<file path="src/rtl/uart_pkg.sv">
// Shared UART definitions: FSM state codes, parity modes and the
// baud divider calculation used by the RX and TX blocks.
package uart_pkg;

    localparam logic [2:0] ST_IDLE      = 3'd0;
    localparam logic [2:0] ST_START     = 3'd1;
    localparam logic [2:0] ST_DATA      = 3'd2;
    localparam logic [2:0] ST_PARITY    = 3'd3;
    localparam logic [2:0] ST_STOP      = 3'd4;
    localparam logic [2:0] ST_WAIT_IDLE = 3'd5;

    localparam int PARITY_NONE = 0;
    localparam int PARITY_EVEN = 1;
    localparam int PARITY_ODD  = 2;

    // Clocks per oversampling sub-tick, rounded to nearest.
    function automatic int calc_div(input int clk_freq,
                                    input int baud,
                                    input int os);
        longint num;
        longint den;
        den = longint'(baud) * longint'(os);
        num = longint'(clk_freq) + den / 2;
        return int'(num / den);
    endfunction

endpackage

</file>
<file path="src/rtl/uart_baud_tick.sv">
// Free-running sub-tick divider: one-cycle tick every DIV clocks.
// clear_i restarts the count so the phase follows an external event.
module uart_baud_tick #(
    parameter int DIV = 4
) (
    input  logic clk,
    input  logic rst,
    input  logic clear_i,
    output logic tick_o
);

    localparam int W = (DIV > 1) ? $clog2(DIV) : 1;
    localparam logic [W-1:0] LAST = W'(DIV - 1);

    logic [W-1:0] cnt_q;
    logic [W-1:0] cnt_d;

    assign tick_o = (cnt_q == LAST);

    // Next count: wrap on tick, restart on clear.
    always_comb begin
        cnt_d = cnt_q + 1'b1;
        if (clear_i || tick_o) cnt_d = '0;
    end

    // Count register.
    always_ff @(posedge clk or posedge rst) begin
        if (rst) cnt_q <= '0;
        else     cnt_q <= cnt_d;
    end

endmodule

</file>
<file path="src/rtl/uart_rx_os.sv">
// Oversampling UART receiver with 3-sample majority voting,
// optional parity, 1/2 stop bits and a valid/ready output register.
module uart_rx_os
    import uart_pkg::*;
#(
    parameter int CLK_FREQ    = 50_000_000,
    parameter int BAUD        = 9600,
    parameter int OVERSAMPLE  = 16,
    parameter int DATA_BITS   = 8,
    parameter int PARITY_MODE = 0,
    parameter int STOP_BITS   = 1
) (
    input  logic                 clk,
    input  logic                 rst,
    input  logic                 rx,
    input  logic                 rx_ready,
    output logic [DATA_BITS-1:0] rx_data,
    output logic                 rx_valid,
    output logic                 parity_err,
    output logic                 frame_err,
    output logic                 overrun,
    output logic                 busy
);

    localparam int DIV = calc_div(CLK_FREQ, BAUD, OVERSAMPLE);
    localparam int MID = OVERSAMPLE / 2;
    localparam int SW  = $clog2(OVERSAMPLE);

    localparam logic [SW-1:0] SUB_M1  = SW'(MID - 1);
    localparam logic [SW-1:0] SUB_M   = SW'(MID);
    localparam logic [SW-1:0] SUB_P1  = SW'(MID + 1);
    localparam logic [SW-1:0] SUB_END = SW'(OVERSAMPLE - 1);
    localparam logic [3:0] LAST_BIT  = 4'(DATA_BITS - 1);
    localparam logic [3:0] LAST_STOP = 4'(STOP_BITS - 1);

    generate
        if (DATA_BITS < 5 || DATA_BITS > 9 ||
            OVERSAMPLE < 8 || (OVERSAMPLE % 2) != 0 ||
            STOP_BITS < 1 || STOP_BITS > 2 ||
            PARITY_MODE < 0 || PARITY_MODE > 2 ||
            DIV < 1) begin : g_bad_param
            $error("uart_rx_os: illegal parameter set");
        end
    endgenerate

    logic [1:0]           sync_q;
    logic                 rxs;
    logic                 rxs_prev_q;
    logic [2:0]           state_q, state_d;
    logic [SW-1:0]        sub_q, sub_d;
    logic [3:0]           bit_q, bit_d;
    logic                 s0_q, s0_d;
    logic                 s1_q, s1_d;
    logic [DATA_BITS-1:0] shreg_q, shreg_d;
    logic                 perr_q, perr_d;
    logic                 ferr_q, ferr_d;
    logic [DATA_BITS-1:0] data_q, data_d;
    logic                 valid_q, valid_d;
    logic                 pe_q, pe_d;
    logic                 fe_q, fe_d;
    logic                 ovr_q, ovr_d;
    logic                 tick;
    logic                 start_edge;
    logic                 maj;
    logic                 at_mid;
    logic                 at_end;
    logic                 done;
    logic                 done_fe;

    assign rxs        = sync_q[1];
    assign start_edge = (state_q == ST_IDLE) && rxs_prev_q && !rxs;
    assign maj        = (s0_q & s1_q) | (s0_q & rxs) | (s1_q & rxs);
    assign at_mid     = tick && (sub_q == SUB_P1);
    assign at_end     = tick && (sub_q == SUB_END);

    uart_baud_tick #(.DIV(DIV)) u_tick (
        .clk     (clk),
        .rst     (rst),
        .clear_i (start_edge),
        .tick_o  (tick)
    );

    // Receive FSM, sub-tick sampling and frame status.
    always_comb begin
        state_d = state_q;
        sub_d   = sub_q;
        bit_d   = bit_q;
        s0_d    = s0_q;
        s1_d    = s1_q;
        shreg_d = shreg_q;
        perr_d  = perr_q;
        ferr_d  = ferr_q;
        done    = 1'b0;
        done_fe = ferr_q;
        if (tick && state_q != ST_IDLE) begin
            sub_d = (sub_q == SUB_END) ? '0 : sub_q + 1'b1;
            if (sub_q == SUB_M1) s0_d = rxs;
            if (sub_q == SUB_M)  s1_d = rxs;
        end
        case (state_q)
            ST_IDLE: begin
                if (start_edge) begin
                    state_d = ST_START;
                    sub_d   = '0;
                    bit_d   = '0;
                    perr_d  = 1'b0;
                    ferr_d  = 1'b0;
                end
            end
            ST_START: begin
                if (at_mid && maj) begin
                    state_d = ST_IDLE;
                end else if (at_end) begin
                    state_d = ST_DATA;
                    bit_d   = '0;
                end
            end
            ST_DATA: begin
                if (at_mid) shreg_d = {maj, shreg_q[DATA_BITS-1:1]};
                if (at_end) begin
                    if (bit_q == LAST_BIT) begin
                        bit_d   = '0;
                        state_d = (PARITY_MODE != PARITY_NONE) ?
                                  ST_PARITY : ST_STOP;
                    end else begin
                        bit_d = bit_q + 1'b1;
                    end
                end
            end
            ST_PARITY: begin
                if (at_mid) begin
                    if (PARITY_MODE == PARITY_ODD)
                        perr_d = ~(^shreg_q ^ maj);
                    else
                        perr_d = ^shreg_q ^ maj;
                end
                if (at_end) state_d = ST_STOP;
            end
            ST_STOP: begin
                if (at_mid) begin
                    if (!maj) ferr_d = 1'b1;
                    if (bit_q == LAST_STOP) begin
                        done    = 1'b1;
                        done_fe = ferr_q | ~maj;
                        sub_d   = '0;
                        bit_d   = '0;
                        state_d = maj ? ST_IDLE : ST_WAIT_IDLE;
                    end
                end else if (at_end) begin
                    bit_d = bit_q + 1'b1;
                end
            end
            ST_WAIT_IDLE: begin
                if (rxs) state_d = ST_IDLE;
            end
            default: state_d = ST_IDLE;
        endcase
    end

    // Output register: load on completion, drop and flag on overrun.
    always_comb begin
        data_d  = data_q;
        valid_d = valid_q;
        pe_d    = pe_q;
        fe_d    = fe_q;
        ovr_d   = 1'b0;
        if (done) begin
            if (!valid_q || rx_ready) begin
                data_d  = shreg_q;
                pe_d    = perr_q;
                fe_d    = done_fe;
                valid_d = 1'b1;
            end else begin
                ovr_d = 1'b1;
            end
        end else if (valid_q && rx_ready) begin
            valid_d = 1'b0;
        end
    end

    // State registers; synchroniser idles high.
    always_ff @(posedge clk or posedge rst) begin
        if (rst) begin
            sync_q     <= 2'b11;
            rxs_prev_q <= 1'b1;
            state_q    <= ST_IDLE;
            sub_q      <= '0;
            bit_q      <= '0;
            s0_q       <= 1'b1;
            s1_q       <= 1'b1;
            shreg_q    <= '0;
            perr_q     <= 1'b0;
            ferr_q     <= 1'b0;
            data_q     <= '0;
            valid_q    <= 1'b0;
            pe_q       <= 1'b0;
            fe_q       <= 1'b0;
            ovr_q      <= 1'b0;
        end else begin
            sync_q     <= {sync_q[0], rx};
            rxs_prev_q <= rxs;
            state_q    <= state_d;
            sub_q      <= sub_d;
            bit_q      <= bit_d;
            s0_q       <= s0_d;
            s1_q       <= s1_d;
            shreg_q    <= shreg_d;
            perr_q     <= perr_d;
            ferr_q     <= ferr_d;
            data_q     <= data_d;
            valid_q    <= valid_d;
            pe_q       <= pe_d;
            fe_q       <= fe_d;
            ovr_q      <= ovr_d;
        end
    end

    assign rx_data    = data_q;
    assign rx_valid   = valid_q;
    assign parity_err = pe_q;
    assign frame_err  = fe_q;
    assign overrun    = ovr_q;
    assign busy       = (state_q != ST_IDLE);

endmodule

</file>
<file path="config.mk">
export PLATFORM = ihp-sg13g2
export DESIGN_NAME = uart_rx_os
export DESIGN_NICKNAME = d
export VERILOG_FILES = /design/src/rtl/uart_pkg.sv /design/src/rtl/uart_baud_tick.sv /design/src/rtl/uart_rx_os.sv
export SDC_FILE = /design/constraint.sdc
export NUM_CORES = 1
export LEC_CHECK = 0
export BUFFER_PORTS_ARGS = -buffer_cell sg13g2_buf_4
export CORE_MARGIN = 18
export CORE_UTILIZATION = 35
export DETAILED_ROUTE_END_ITERATION = 10
export PLACE_DENSITY = 0.64
export SYNTH_ARGS = -nofsm -noshare
export SYNTH_HDL_FRONTEND = slang
export SYNTH_SLANG_ARGS = --single-unit
</file>
<file path="constraint.sdc">
create_clock -name clk -period 1.3 [get_ports clk]
set_input_delay 0.065 -clock clk [delete_from_list [all_inputs] [get_ports clk]]
set_output_delay 0.065 -clock clk [all_outputs]
set_load 0.03 [all_outputs]
</file>
==> results.json, run 1 <==
{
  "status": "finished with violations",
  "violations": "setup timing",
  "cts_tree": "built",
  "regToRegStartpoint": "bit_q[3]",
  "wl_mm": 6.57,
  "slowest_stage": "dfrbpq_2",
  "crit_top_cell": "o21ai_1",
  "worst_pin_slew_ns": 0.223,
  "p_total_uw": 3240,
  "p_int_uw": 2630,
  "synthTopCellsByArea": "dfrbpq_1 (56%), mux2_1 (8.4%), nor2_1 (4.9%)",
  "die-area_sq_um": 20900,
  "combPwrFrac_pct": 13.7,
  "rrSetupSlack_ns": -0.02,
  "grt_usage_pct": 4.62,
  "taps": 0,
  "clock-sinks": 47,
  "fin_crit_sh_pct": 102,
  "via_count": 1789,
  "synth_area_sq_um": 4120,
  "clock_power_share_pct": 19.7,
  "maxSlewViolCount": 0,
  "yosysSeqAreaShare_pct": 55.9,
  "dr.pass1.iters": 4,
  "grt_remaining_overflow": 0,
  "p_switching_uw": 615,
  "synth_top_area_share_pct": 55.9,
  "synth_ff_type": "dfrbpq_1",
  "fmax_mhz": 758,
  "avgSynthCellArea_sq_um": 18.6,
  "tns_ns": -0.0483,
  "layout-drive-gt1-share_pct": 14.9,
  "netlist_instances": 222,
  "fp.coreArea_sq_um": 11400,
  "drc": 0,
  "grt_pass1_vias": 1827,
  "clkLatencyLatePin_ns": 0.24,
  "power_frac_seq_pct": 66.6,
  "ant_nets": 0,
  "nets": 302,
  "leakage_uw": 0.424,
  "design_area_sq_um": 4960,
  "relSlewSlack_pct": 91.1,
  "root_buffer": "buf_4",
  "ys_seq_elements": 47,
  "cp-start-kind": "flop",
  "fin_skew_ns": 0.00815,
  "die_h_um": 145,
  "worstSetupEndpointType": "flop",
  "synth_common_cells": "dfrbpq_1 (47), nor2_1 (28), mux2_1 (19), o21ai_1 (17), nand2_1 (14)",
  "whs_path_depth": 3,
  "antenna_found_initial": 0,
  "cp.required_ns": 1.40,
  "r2r_end": "bit_q[2]",
  "fin_ws_ns": -0.0196,
  "power.density_nw_per_um2": 654,
  "path_max_fanout": 6,
  "htreeDepth": 3,
  "place_area_sq_um": 4630,
  "synth_cell_types": 27,
  "hpwl_mm": 4.79,
  "worstHoldStart": "rx_ready",
  "via_per_inst": 5.90,
  "worst_ep_arrival_time_ns": 1.42,
  "hold_viol": 0,
  "slowest_delay_ns": 0.20,
  "rsz0062_at_grt": "true",
  "synth_most_common_cell": "dfrbpq_1",
  "holdWs_ns": 0.0563,
  "grt_pass1_wl_mm": 10.9,
  "hold_path_class": "in -> reg",
  "clockBufferDepth": 2,
  "n_antenna_cell": 0,
  "swShare_pct": 19.0,
  "grt_max_degree": 9,
  "r2r_cells": 7,
  "area.growth.synth_to_final_pct": 20.4,
  "yosysWarningCount": 1,
  "wl_per_cell_um": 21.7,
  "drt_iter0_drc": 119,
  "pin_count": 17,
  "crit_path_cell_trace": "nor4_2 -> nand4_1 -> a21o_1 -> a221oi_1 -> buf_2 -> o21ai_1 -> o21ai_1",
  "vdd_drop_max_mv": 5.59,
  "initial_core_util_pct": 36.0,
  "row_count": 28,
  "setup_viol": 5,
  "cts_made_buffers": 9,
  "die_w_um": 145,
  "clkSlewWorstSetupHoldPaths_ns": 0.05,
  "min_period_ns": 1.32,
  "gp_congestion": 0.463,
  "synth_fp_nets": 226,
  "crit_type": "reg -> reg",
  "portBuffers": 16,
  "hold_end": "overrun",
  "yosysTopAreaCell": "dfrbpq_1",
  "drv_fanout": 0,
  "maxCapViolCount": 0,
  "final_core_util_pct": 43.4
}
[power by group through the flow]
stage	logic, uW	clock network (uW)	registers, uW
after CTS	420	659	2160
after global placement	388	0	2190
after detailed placement	395	0	2190
after floorplan	246	0	2200
final	445	638	2160
after global routing	501	716	2170
[flip-flops by register name (all words and copies together), names as in the netlist, 2 cells and up]
name and cells:
u_tick.cnt_q 9, state_q 3, sub_q 4, rx_data 8, bit_q 4, sync_q 2, shreg_q 8
[critical path: cells and delay by family, from the launching register on]
family / cells / cell delay, ns
AOI/OAI and AO/OA: 4 / 0.50
buffers and inverters: 1 / 0.14
and+or+nand+nor: 2 / 0.34
DFF: 1 / 0.20
[layout make-up]
type	count	area, sq um
clock buffers	15	174
fillers	711	6470
repair buffers	70	677
flip-flops and latches	47	2310
clock inverters	1	5.44
multi-input cells	159	1740
inverters	11	59.9
[metal layers]
metal	track usage [%]	share of wire, %	vias to the layer above	wire length [um]
Metal5	0	0	-	0
Metal4	0	1.6	0	102
Metal3	7.09	45	22	2940
Metal2	12.0	54	814	3520
Metal1	-	-	953	-
[placed cells by master, fill, tap and decap left out]
| master | count |
|---|---|
| or2_1 | 2 |
| xor2_1 | 7 |
| nor2_1 | 27 |
| xnor2_1 | 11 |
| nand2_1 | 13 |
| a221oi_1 | 1 |
| and3_1 | 1 |
| a21o_1 | 7 |
| buf_1 | 46 |
| dfrbpq_2 | 2 |
| dlygate4sd3_1 | 1 |
| nor2b_1 | 4 |
| nor3_2 | 1 |
| nand2_2 | 1 |
| nand4_1 | 7 |
| nor4_1 | 1 |
| nand3_1 | 8 |
| nor4_2 | 2 |
| o21ai_1 | 17 |
| buf_4 | 26 |
| or4_1 | 1 |
| buf_8 | 1 |
| nor2_2 | 1 |
| nand2b_1 | 8 |
| and2_1 | 4 |
| buf_2 | 11 |
| mux2_1 | 19 |
| or3_1 | 1 |
| nor3_1 | 3 |
| dfrbpq_1 | 45 |
| inv_1 | 12 |
| nand3b_1 | 1 |
| a21oi_1 | 11 |
[kinds of logic (layout without fill, tap and decap cells)]
family / after synthesis / count (layout) / synth area share (%)
flip-flops: 47 / 47 / 55.9
AND/OR/NAND/NOR: 86 / 86 / 18.2
XOR/XNOR: 18 / 18 / 6.34
buffers and inverters: 16 / 97 / 2.55
multiplexers: 19 / 19 / 8.37
AO/OA/AOI/OAI: 36 / 36 / 8.67
[worst max path at each step]
| stage | startpoint | end | cells past startpoint |
|---|---|---|---|
| 5_1_grt | u_tick.cnt_q[4] | bit_q[2] | 7 |
| 4_1_cts | u_tick.cnt_q[5] | bit_q[1] | 7 |
| 3_5_place_dp | bit_q[0] | rx_data[6] | 7 |
| 6_report | bit_q[3] | bit_q[2] | 7 |
| 3_3_place_gp | bit_q[3] | rx_data[1] | 7 |
| 2_1_floorplan | u_tick.cnt_q[4] | bit_q[0] | 7 |
[stage by stage]
stage	worst slack, ns	instances
2_1_floorplan	-0.0134	222
3_3_place_gp	-0.0361	272
3_5_place_dp	-0.0333	272
4_1_cts	-0.0338	293
5_1_grt	-0.118	303
6_report	-0.0196	303
[what timing repair did]
action	CTS	global route
hold buffers	1	0
setup buffers	4	10
endpoints found under the hold margin	1	0
pin swaps	7	12
resized for setup	2	6
endpoints found under the setup margin	11	30
No activity file was read; power rests on OpenSTA's default activity.
==> inputs of run 2 (changes only) <==
--- a/config.mk
+++ b/config.mk
@@ -5,6 +5,7 @@
 export SDC_FILE = /design/constraint.sdc
 export NUM_CORES = 1
 export LEC_CHECK = 0
+export ABC_AREA = 1
 export BUFFER_PORTS_ARGS = -buffer_cell sg13g2_buf_4
 export CORE_MARGIN = 18
 export CORE_UTILIZATION = 35
==> run 2 against run 1 <==
Net effect:
- the flow now finishes without violations
- final cell count decreased by 0.66%
- worst setup slack improved by 0.099 ns
- fmax increased by 8.1%
- worst hold slack improved by 0.0028 ns
- utilization decreased by 2.7 points
- largest cell class unchanged
- largest power group unchanged
==> results.json, run 2 <==
{
  "synth_fp_nets": 258,
  "metal3WireLength_mm": 2.60,
  "row_count": 28,
  "layout_common_cells": "nand2_1 (46), dfrbpq_1 (46), inv_1 (33), buf_4 (25), o21ai_1 (24)",
  "design_area_sq_um": 4630,
  "startpoint": "u_tick.cnt_q[2]",
  "yosysSeqAreaShare_pct": 56.5,
  "p_switching_uw": 763,
  "synth_most_common_cell": "nand2_1",
  "grt_max_degree": 9,
  "clkSlewWorstSetupHoldPaths_ns": 0.05,
  "grt_remaining_overflow": 0,
  "cts_tree": "built",
  "maxSlewViolCount": 0,
  "clkLatencyLatePin_ns": 0.23,
  "rsz0062_at_grt": "true",
  "final_cell_count_no_fill": 301,
  "portBuffers": 16,
  "clock-sinks": 47,
  "antenna_found_initial": 0,
  "clock_power_share_pct": 16.2,
  "synth_ff_type": "dfrbpq_1",
  "worst_ep_arrival_time_ns": 1.32,
  "nFillCells": 727,
  "hpwl_mm": 4.73,
  "holdWs_ns": 0.0591,
  "p_int_uw": 2640,
  "worstHoldStart": "rx_ready",
  "root_buffer": "buf_4",
  "power.density_nw_per_um2": 735,
  "setup_viol": 0,
  "path_max_fanout": 7,
  "taps": 0,
  "dp_slack_ns": 0.0934,
  "area.growth.synth_to_final_pct": 13.8,
  "synthTopCellsByArea": "dfrbpq_1 (57%), nand2_1 (8.9%), o21ai_1 (5.3%)",
  "die_h_um": 144,
  "fin_crit_sh_pct": 93.9,
  "htreeDepth": 3,
  "synth_top_area_share_pct": 56.5,
  "via_count": 1710,
  "worst_pin_slew_ns": 0.216,
  "metal4_usage_pct": 0,
  "worstSetupEndpointType": "flop",
  "yosysTopAreaCell": "dfrbpq_1",
  "drv_fanout": 0,
  "grt_pass1_wl_mm": 10.3,
  "fmax_mhz": 820,
  "synth_common_cells": "nand2_1 (50), dfrbpq_1 (47), inv_1 (32), o21ai_1 (24), nor2_1 (22)",
  "synth_area_sq_um": 4070,
  "fp.coreArea_sq_um": 11400,
  "drt_iter0_drc": 117,
  "combPwrFrac_pct": 18.6,
  "dr.pass1.iters": 4,
  "wl_per_cell_um": 20.5,
  "hold_path_class": "in -> reg",
  "hold_viol": 0,
  "clockBufferDepth": 2,
  "maxCapViolCount": 0,
  "initial_core_util_pct": 35.8,
  "netlist_instances": 254,
  "relSlewSlack_pct": 91.4,
  "layout-drive-gt1-share_pct": 17.9,
  "status": "finished, final reports clean",
  "cp.required_ns": 1.40,
  "placed_cells": 287,
  "fin_ws_ns": 0.0799,
  "swShare_pct": 22.4,
  "nets": 306,
  "largest_reg_flops": 9,
  "grt_pass1_vias": 1801,
  "pin_count": 17,
  "place_area_sq_um": 4420,
  "grt_usage_pct": 4.51,
  "crit_type": "reg -> reg",
  "leakage_uw": 0.438,
  "ys_seq_elements": 47,
  "drc": 0,
  "ant_nets": 0,
  "yosysWarningCount": 1,
  "avgSynthCellArea_sq_um": 16.0,
  "fin_skew_ns": 0.00458,
  "regMostFlops": "u_tick.cnt_q",
  "busiest_layer": "Metal2",
  "cts_made_buffers": 9,
  "via_per_inst": 5.68,
  "regToRegStartpoint": "u_tick.cnt_q[2]",
  "gr-usage-metal3_pct": 6.85,
  "use_metal2_pct": 11.8,
  "wl_mm": 6.17,
  "power_frac_seq_pct": 65.1,
  "n_antenna_cell": 0,
  "die_w_um": 144,
  "vdd_drop_max_mv": 11.8,
  "min_period_ns": 1.22,
  "die-area_sq_um": 20700,
  "metal2_length_mm": 3.47,
  "synth_cell_types": 26,
  "gp_congestion": 0.456,
  "tns_ns": 0,
  "cp-start-kind": "flop",
  "wl_metal4_um": 98
}
run 2: logic make-up (layout without fill, tap and decap cells):
logic type,Yosys count,count (layout),share of synthesized area (%)
AOI/OAI and AO/OA,34,34,7.66
xor gates and xnor gates,9,9,3.21
buffers and inverters,37,84,6.41
DFF,47,47,56.5
muxes,2,2,0.935
and+or+nand+nor,125,125,25.3
run 2: timing repair:
item | in CTS | in global routing
hold buffers | 1 | 0
setup buffers | 0 | 3
endpoints found under the hold margin | 1 | 0
gates resized for setup | 0 | 12
setup endpoints to repair | 0 | 16
run 2: layout make-up:
cell class	instances	area, sq um	area share (%)
Inverter	34	192	4.15
Multi-Input combinational cell	170	1540	33.3
Timing Repair Buffer	40	459	9.91
Clock inverter	1	5.44	0.117
Sequential cell	47	2300	49.7
Clock buffer	9	131	2.82
run 2: critical path: stages (launching register included):
cell and delay (ns):
dfrbpq_2 0.20, inv_4 0.03, nor2_2 0.05, nand2_2 0.05, nor3_2 0.13, nand2_2 0.11
nor2b_2 0.08, nand3_1 0.11, buf_2 0.11, buf_2 0.11, o21ai_1 0.10
run 2: path summary, 6_finish.rpt:
check | end | slack [ns] | depth (start not counted)
setup / recovery | rx_data[4] | 0.08 | 10
hold / removal | overrun | 0.06 | 3
setup reg to reg | rx_data[4] | 0.08 | 10
hold reg to reg | sync_q[1] | 0.20 | 0
max in group asynchronous | shreg_q[3] | 0.79 | 4
min in group asynchronous | u_tick.cnt_q[1] | 0.13 | 2
run 2: metal layers:
metal,vias up,share of wire (%)
Metal5,-,0
Metal4,0,1.6
Metal3,28,42
Metal2,740,56
Metal1,942,-
run 2: stage by stage:
stage                     util (%)  total power (uW)
after floorplan                  -              2670
after global placement        38.9              2820
after detailed placement      38.9              2840
after CTS                     40.2              3400
after global routing          40.7              3580
final                         40.7              3410
run 2: power by group through the flow:
stage               Combinational [uW]  Sequential, uW  Clock (uW)
floorplan                          438            2230           0
global placement                   585            2240           0
detailed placement                 605            2240           0
CTS                                609            2210         577
global route                       711            2230         633
finish                             635            2220         553
==> inputs of run 3 (changes only) <==
--- a/config.mk
+++ b/config.mk
@@ -10,7 +10,8 @@
 export CORE_MARGIN = 18
 export CORE_UTILIZATION = 35
 export DETAILED_ROUTE_END_ITERATION = 10
-export PLACE_DENSITY = 0.64
+export PLACE_DENSITY = 0.62
+export SKIP_CTS_REPAIR_TIMING = 1
 export SYNTH_ARGS = -nofsm -noshare
 export SYNTH_HDL_FRONTEND = slang
 export SYNTH_SLANG_ARGS = --single-unit
==> constraint.sdc (replaced) <==
create_clock -name clk -period 1.35 [get_ports clk]
set_input_delay 0.0675 -clock clk [delete_from_list [all_inputs] [get_ports clk]]
set_output_delay 0.0675 -clock clk [all_outputs]
set_load 0.03 [all_outputs]
==> run 3 against run 2 <==
Net effect:
- combinational power shrank 11%
- final cell count is 0.33% lower
- clock power is 3% lower
- total power down 4.7%
- wire length down 5.3%
- critical endpoint is now rx_data[7]
- critical path depth did not move
- via count decreased by 1.6%
- first-iteration DRC count is 9.4% lower
==> results.json, run 3 (synthesis results as in run 2) <==
{
  "clock_power_share_pct": 16.5,
  "path_max_fanout": 6,
  "die_h_um": 144,
  "metal2_length_mm": 3.31,
  "portBuffers": 16,
  "status": "finished, final reports clean",
  "fin_ws_ns": 0.127,
  "drc": 0,
  "holdWs_ns": 0.0714,
  "r2r_end": "rx_data[7]",
  "tns_ns": 0,
  "startpoint": "u_tick.cnt_q[2]",
  "relSlewSlack_pct": 91.0,
  "initial_core_util_pct": 35.8,
  "setup_viol": 0,
  "antenna_found_initial": 0,
  "wl_metal4_um": 39,
  "slowest_stage": "dfrbpq_2",
  "hpwl_mm": 4.39,
  "regArea_sq_um": 2300,
  "taps": 0,
  "worst_pin_slew_ns": 0.226,
  "layout-drive-gt1-share_pct": 17.0,
  "maxCapViolCount": 0,
  "critPathBufInv": 3,
  "regToRegStartpoint": "u_tick.cnt_q[2]",
  "p_int_uw": 2530,
  "clkLatencyLatePin_ns": 0.23,
  "wl_per_cell_um": 19.5,
  "ant_nets": 0,
  "leakage_uw": 0.444,
  "swShare_pct": 22.1,
  "htreeDepth": 3,
  "area.growth.synth_to_final_pct": 12.7,
  "root_buffer": "buf_4",
  "rrSetupSlack_ns": 0.13,
  "layout_common_cells": "nand2_1 (49), dfrbpq_1 (46), inv_1 (33), buf_4 (25), o21ai_1 (24)",
  "crit_type": "reg -> reg",
  "maxSlewViolCount": 0,
  "via_per_inst": 5.61,
  "clockBufferDepth": 2,
  "wl_mm": 5.84,
  "die-area_sq_um": 20700,
  "grt_pass1_wl_mm": 9.81,
  "n_antenna_cell": 0,
  "top_layer_used": "Metal4",
  "rsz0062_at_grt": "true",
  "row_count": 28,
  "r2r_cells": 10,
  "via_count": 1682,
  "multiInputGateArea_sq_um": 1530,
  "final_core_util_pct": 40.3,
  "crit_path_cell_trace": "inv_4 -> nor2_2 -> nand2_1 -> nor3_2 -> nand2_2 -> nor2b_2 -> nand3_1 -> buf_2 -> buf_1 -> o21ai_1",
  "cts_tree": "built",
  "dp_slack_ns": 0.0933,
  "cts_made_buffers": 9,
  "power.density_nw_per_um2": 707,
  "worst_ep_arrival_time_ns": 1.33,
  "vdd_drop_max_mv": 9.82,
  "layout_commonest_cell": "nand2_1",
  "grt_remaining_overflow": 0,
  "grt_pass1_vias": 1739,
  "slowest_delay_ns": 0.20,
  "largest_reg_flops": 9,
  "grt_max_degree": 9,
  "die_w_um": 144,
  "fin_crit_sh_pct": 90.6,
  "nets": 305,
  "combPwrFrac_pct": 17.5,
  "drv_fanout": 0,
  "min_period_ns": 1.22,
  "drt_iter0_drc": 106,
  "cp.required_ns": 1.45,
  "p_switching_uw": 718,
  "p_total_uw": 3250,
  "pin_count": 17,
  "clock-sinks": 47,
  "power_frac_seq_pct": 66.0,
  "hold_path_class": "in -> reg",
  "cp-start-kind": "flop",
  "fp.coreArea_sq_um": 11400,
  "crit_end": "rx_data[7]",
  "nFillCells": 707,
  "dr.pass1.iters": 5,
  "cpLargestDelayFamily": "simple AND/OR/NAND/NOR gates",
  "worstSetupEndpointType": "flop",
  "grt_usage_pct": 4.27,
  "hold_viol": 0,
  "cp.depth": 10,
  "fmax_mhz": 817,
  "clkSlewWorstSetupHoldPaths_ns": 0.04,
  "metal3WireLength_mm": 2.49,
  "gp_congestion": 0.450,
  "fin_skew_ns": 0.00528,
  "regMostFlops": "u_tick.cnt_q"
}
## run 3: power by group through the flow
stage / logic (uW) / clock network, uW / registers (uW)
final: 568 / 536 / 2140
after global routing: 660 / 602 / 2160
after CTS: 556 / 553 / 2140
after detailed placement: 550 / 0 / 2170
after global placement: 548 / 0 / 2160
after floorplan: 422 / 0 / 2150
## run 3: metal layers
| layer | up-vias | GRT usage, % |
|---|---|---|
| Metal1 | 947 | - |
| Metal2 | 727 | 10.6 |
| Metal3 | 8 | 6.87 |
| Metal4 | 0 | 0 |
| Metal5 | - | 0 |
## run 3: layout make-up
type,count,share of cell area (%)
Clock buffer,9,2.85
Timing Repair Buffer,39,9.21
Multi-Input combinational cell,170,33.4
Clock inverter,1,0.119
Sequential cell,47,50.2
Inverter,34,4.19
## run 3: per-stage QoR
| step | cell area (sq um) | cells |
|---|---|---|
| floorplan | 4070 | 254 |
| global placement | 4370 | 284 |
| detailed placement | 4370 | 284 |
| CTS | 4500 | 294 |
| global route | 4590 | 300 |
| finish | 4590 | 300 |
## run 3: how the worst min path moves through the flow
stage                    from         to  slack [ns]  cells past startpoint
global placement    sync_q[0]  sync_q[1]        0.18                      0
floorplan                  rx  sync_q[0]        0.12                      1
finish               rx_ready    overrun        0.07                      3
global route         rx_ready    overrun        0.06                      3
CTS                        rx  sync_q[0]       -0.06                      2
detailed placement  sync_q[0]  sync_q[1]        0.18                      0
## run 3: worst min-delay path: stages
cell and delay [ns]:
buf_4 0.06, nand2b_1 0.09, nor2_1 0.04
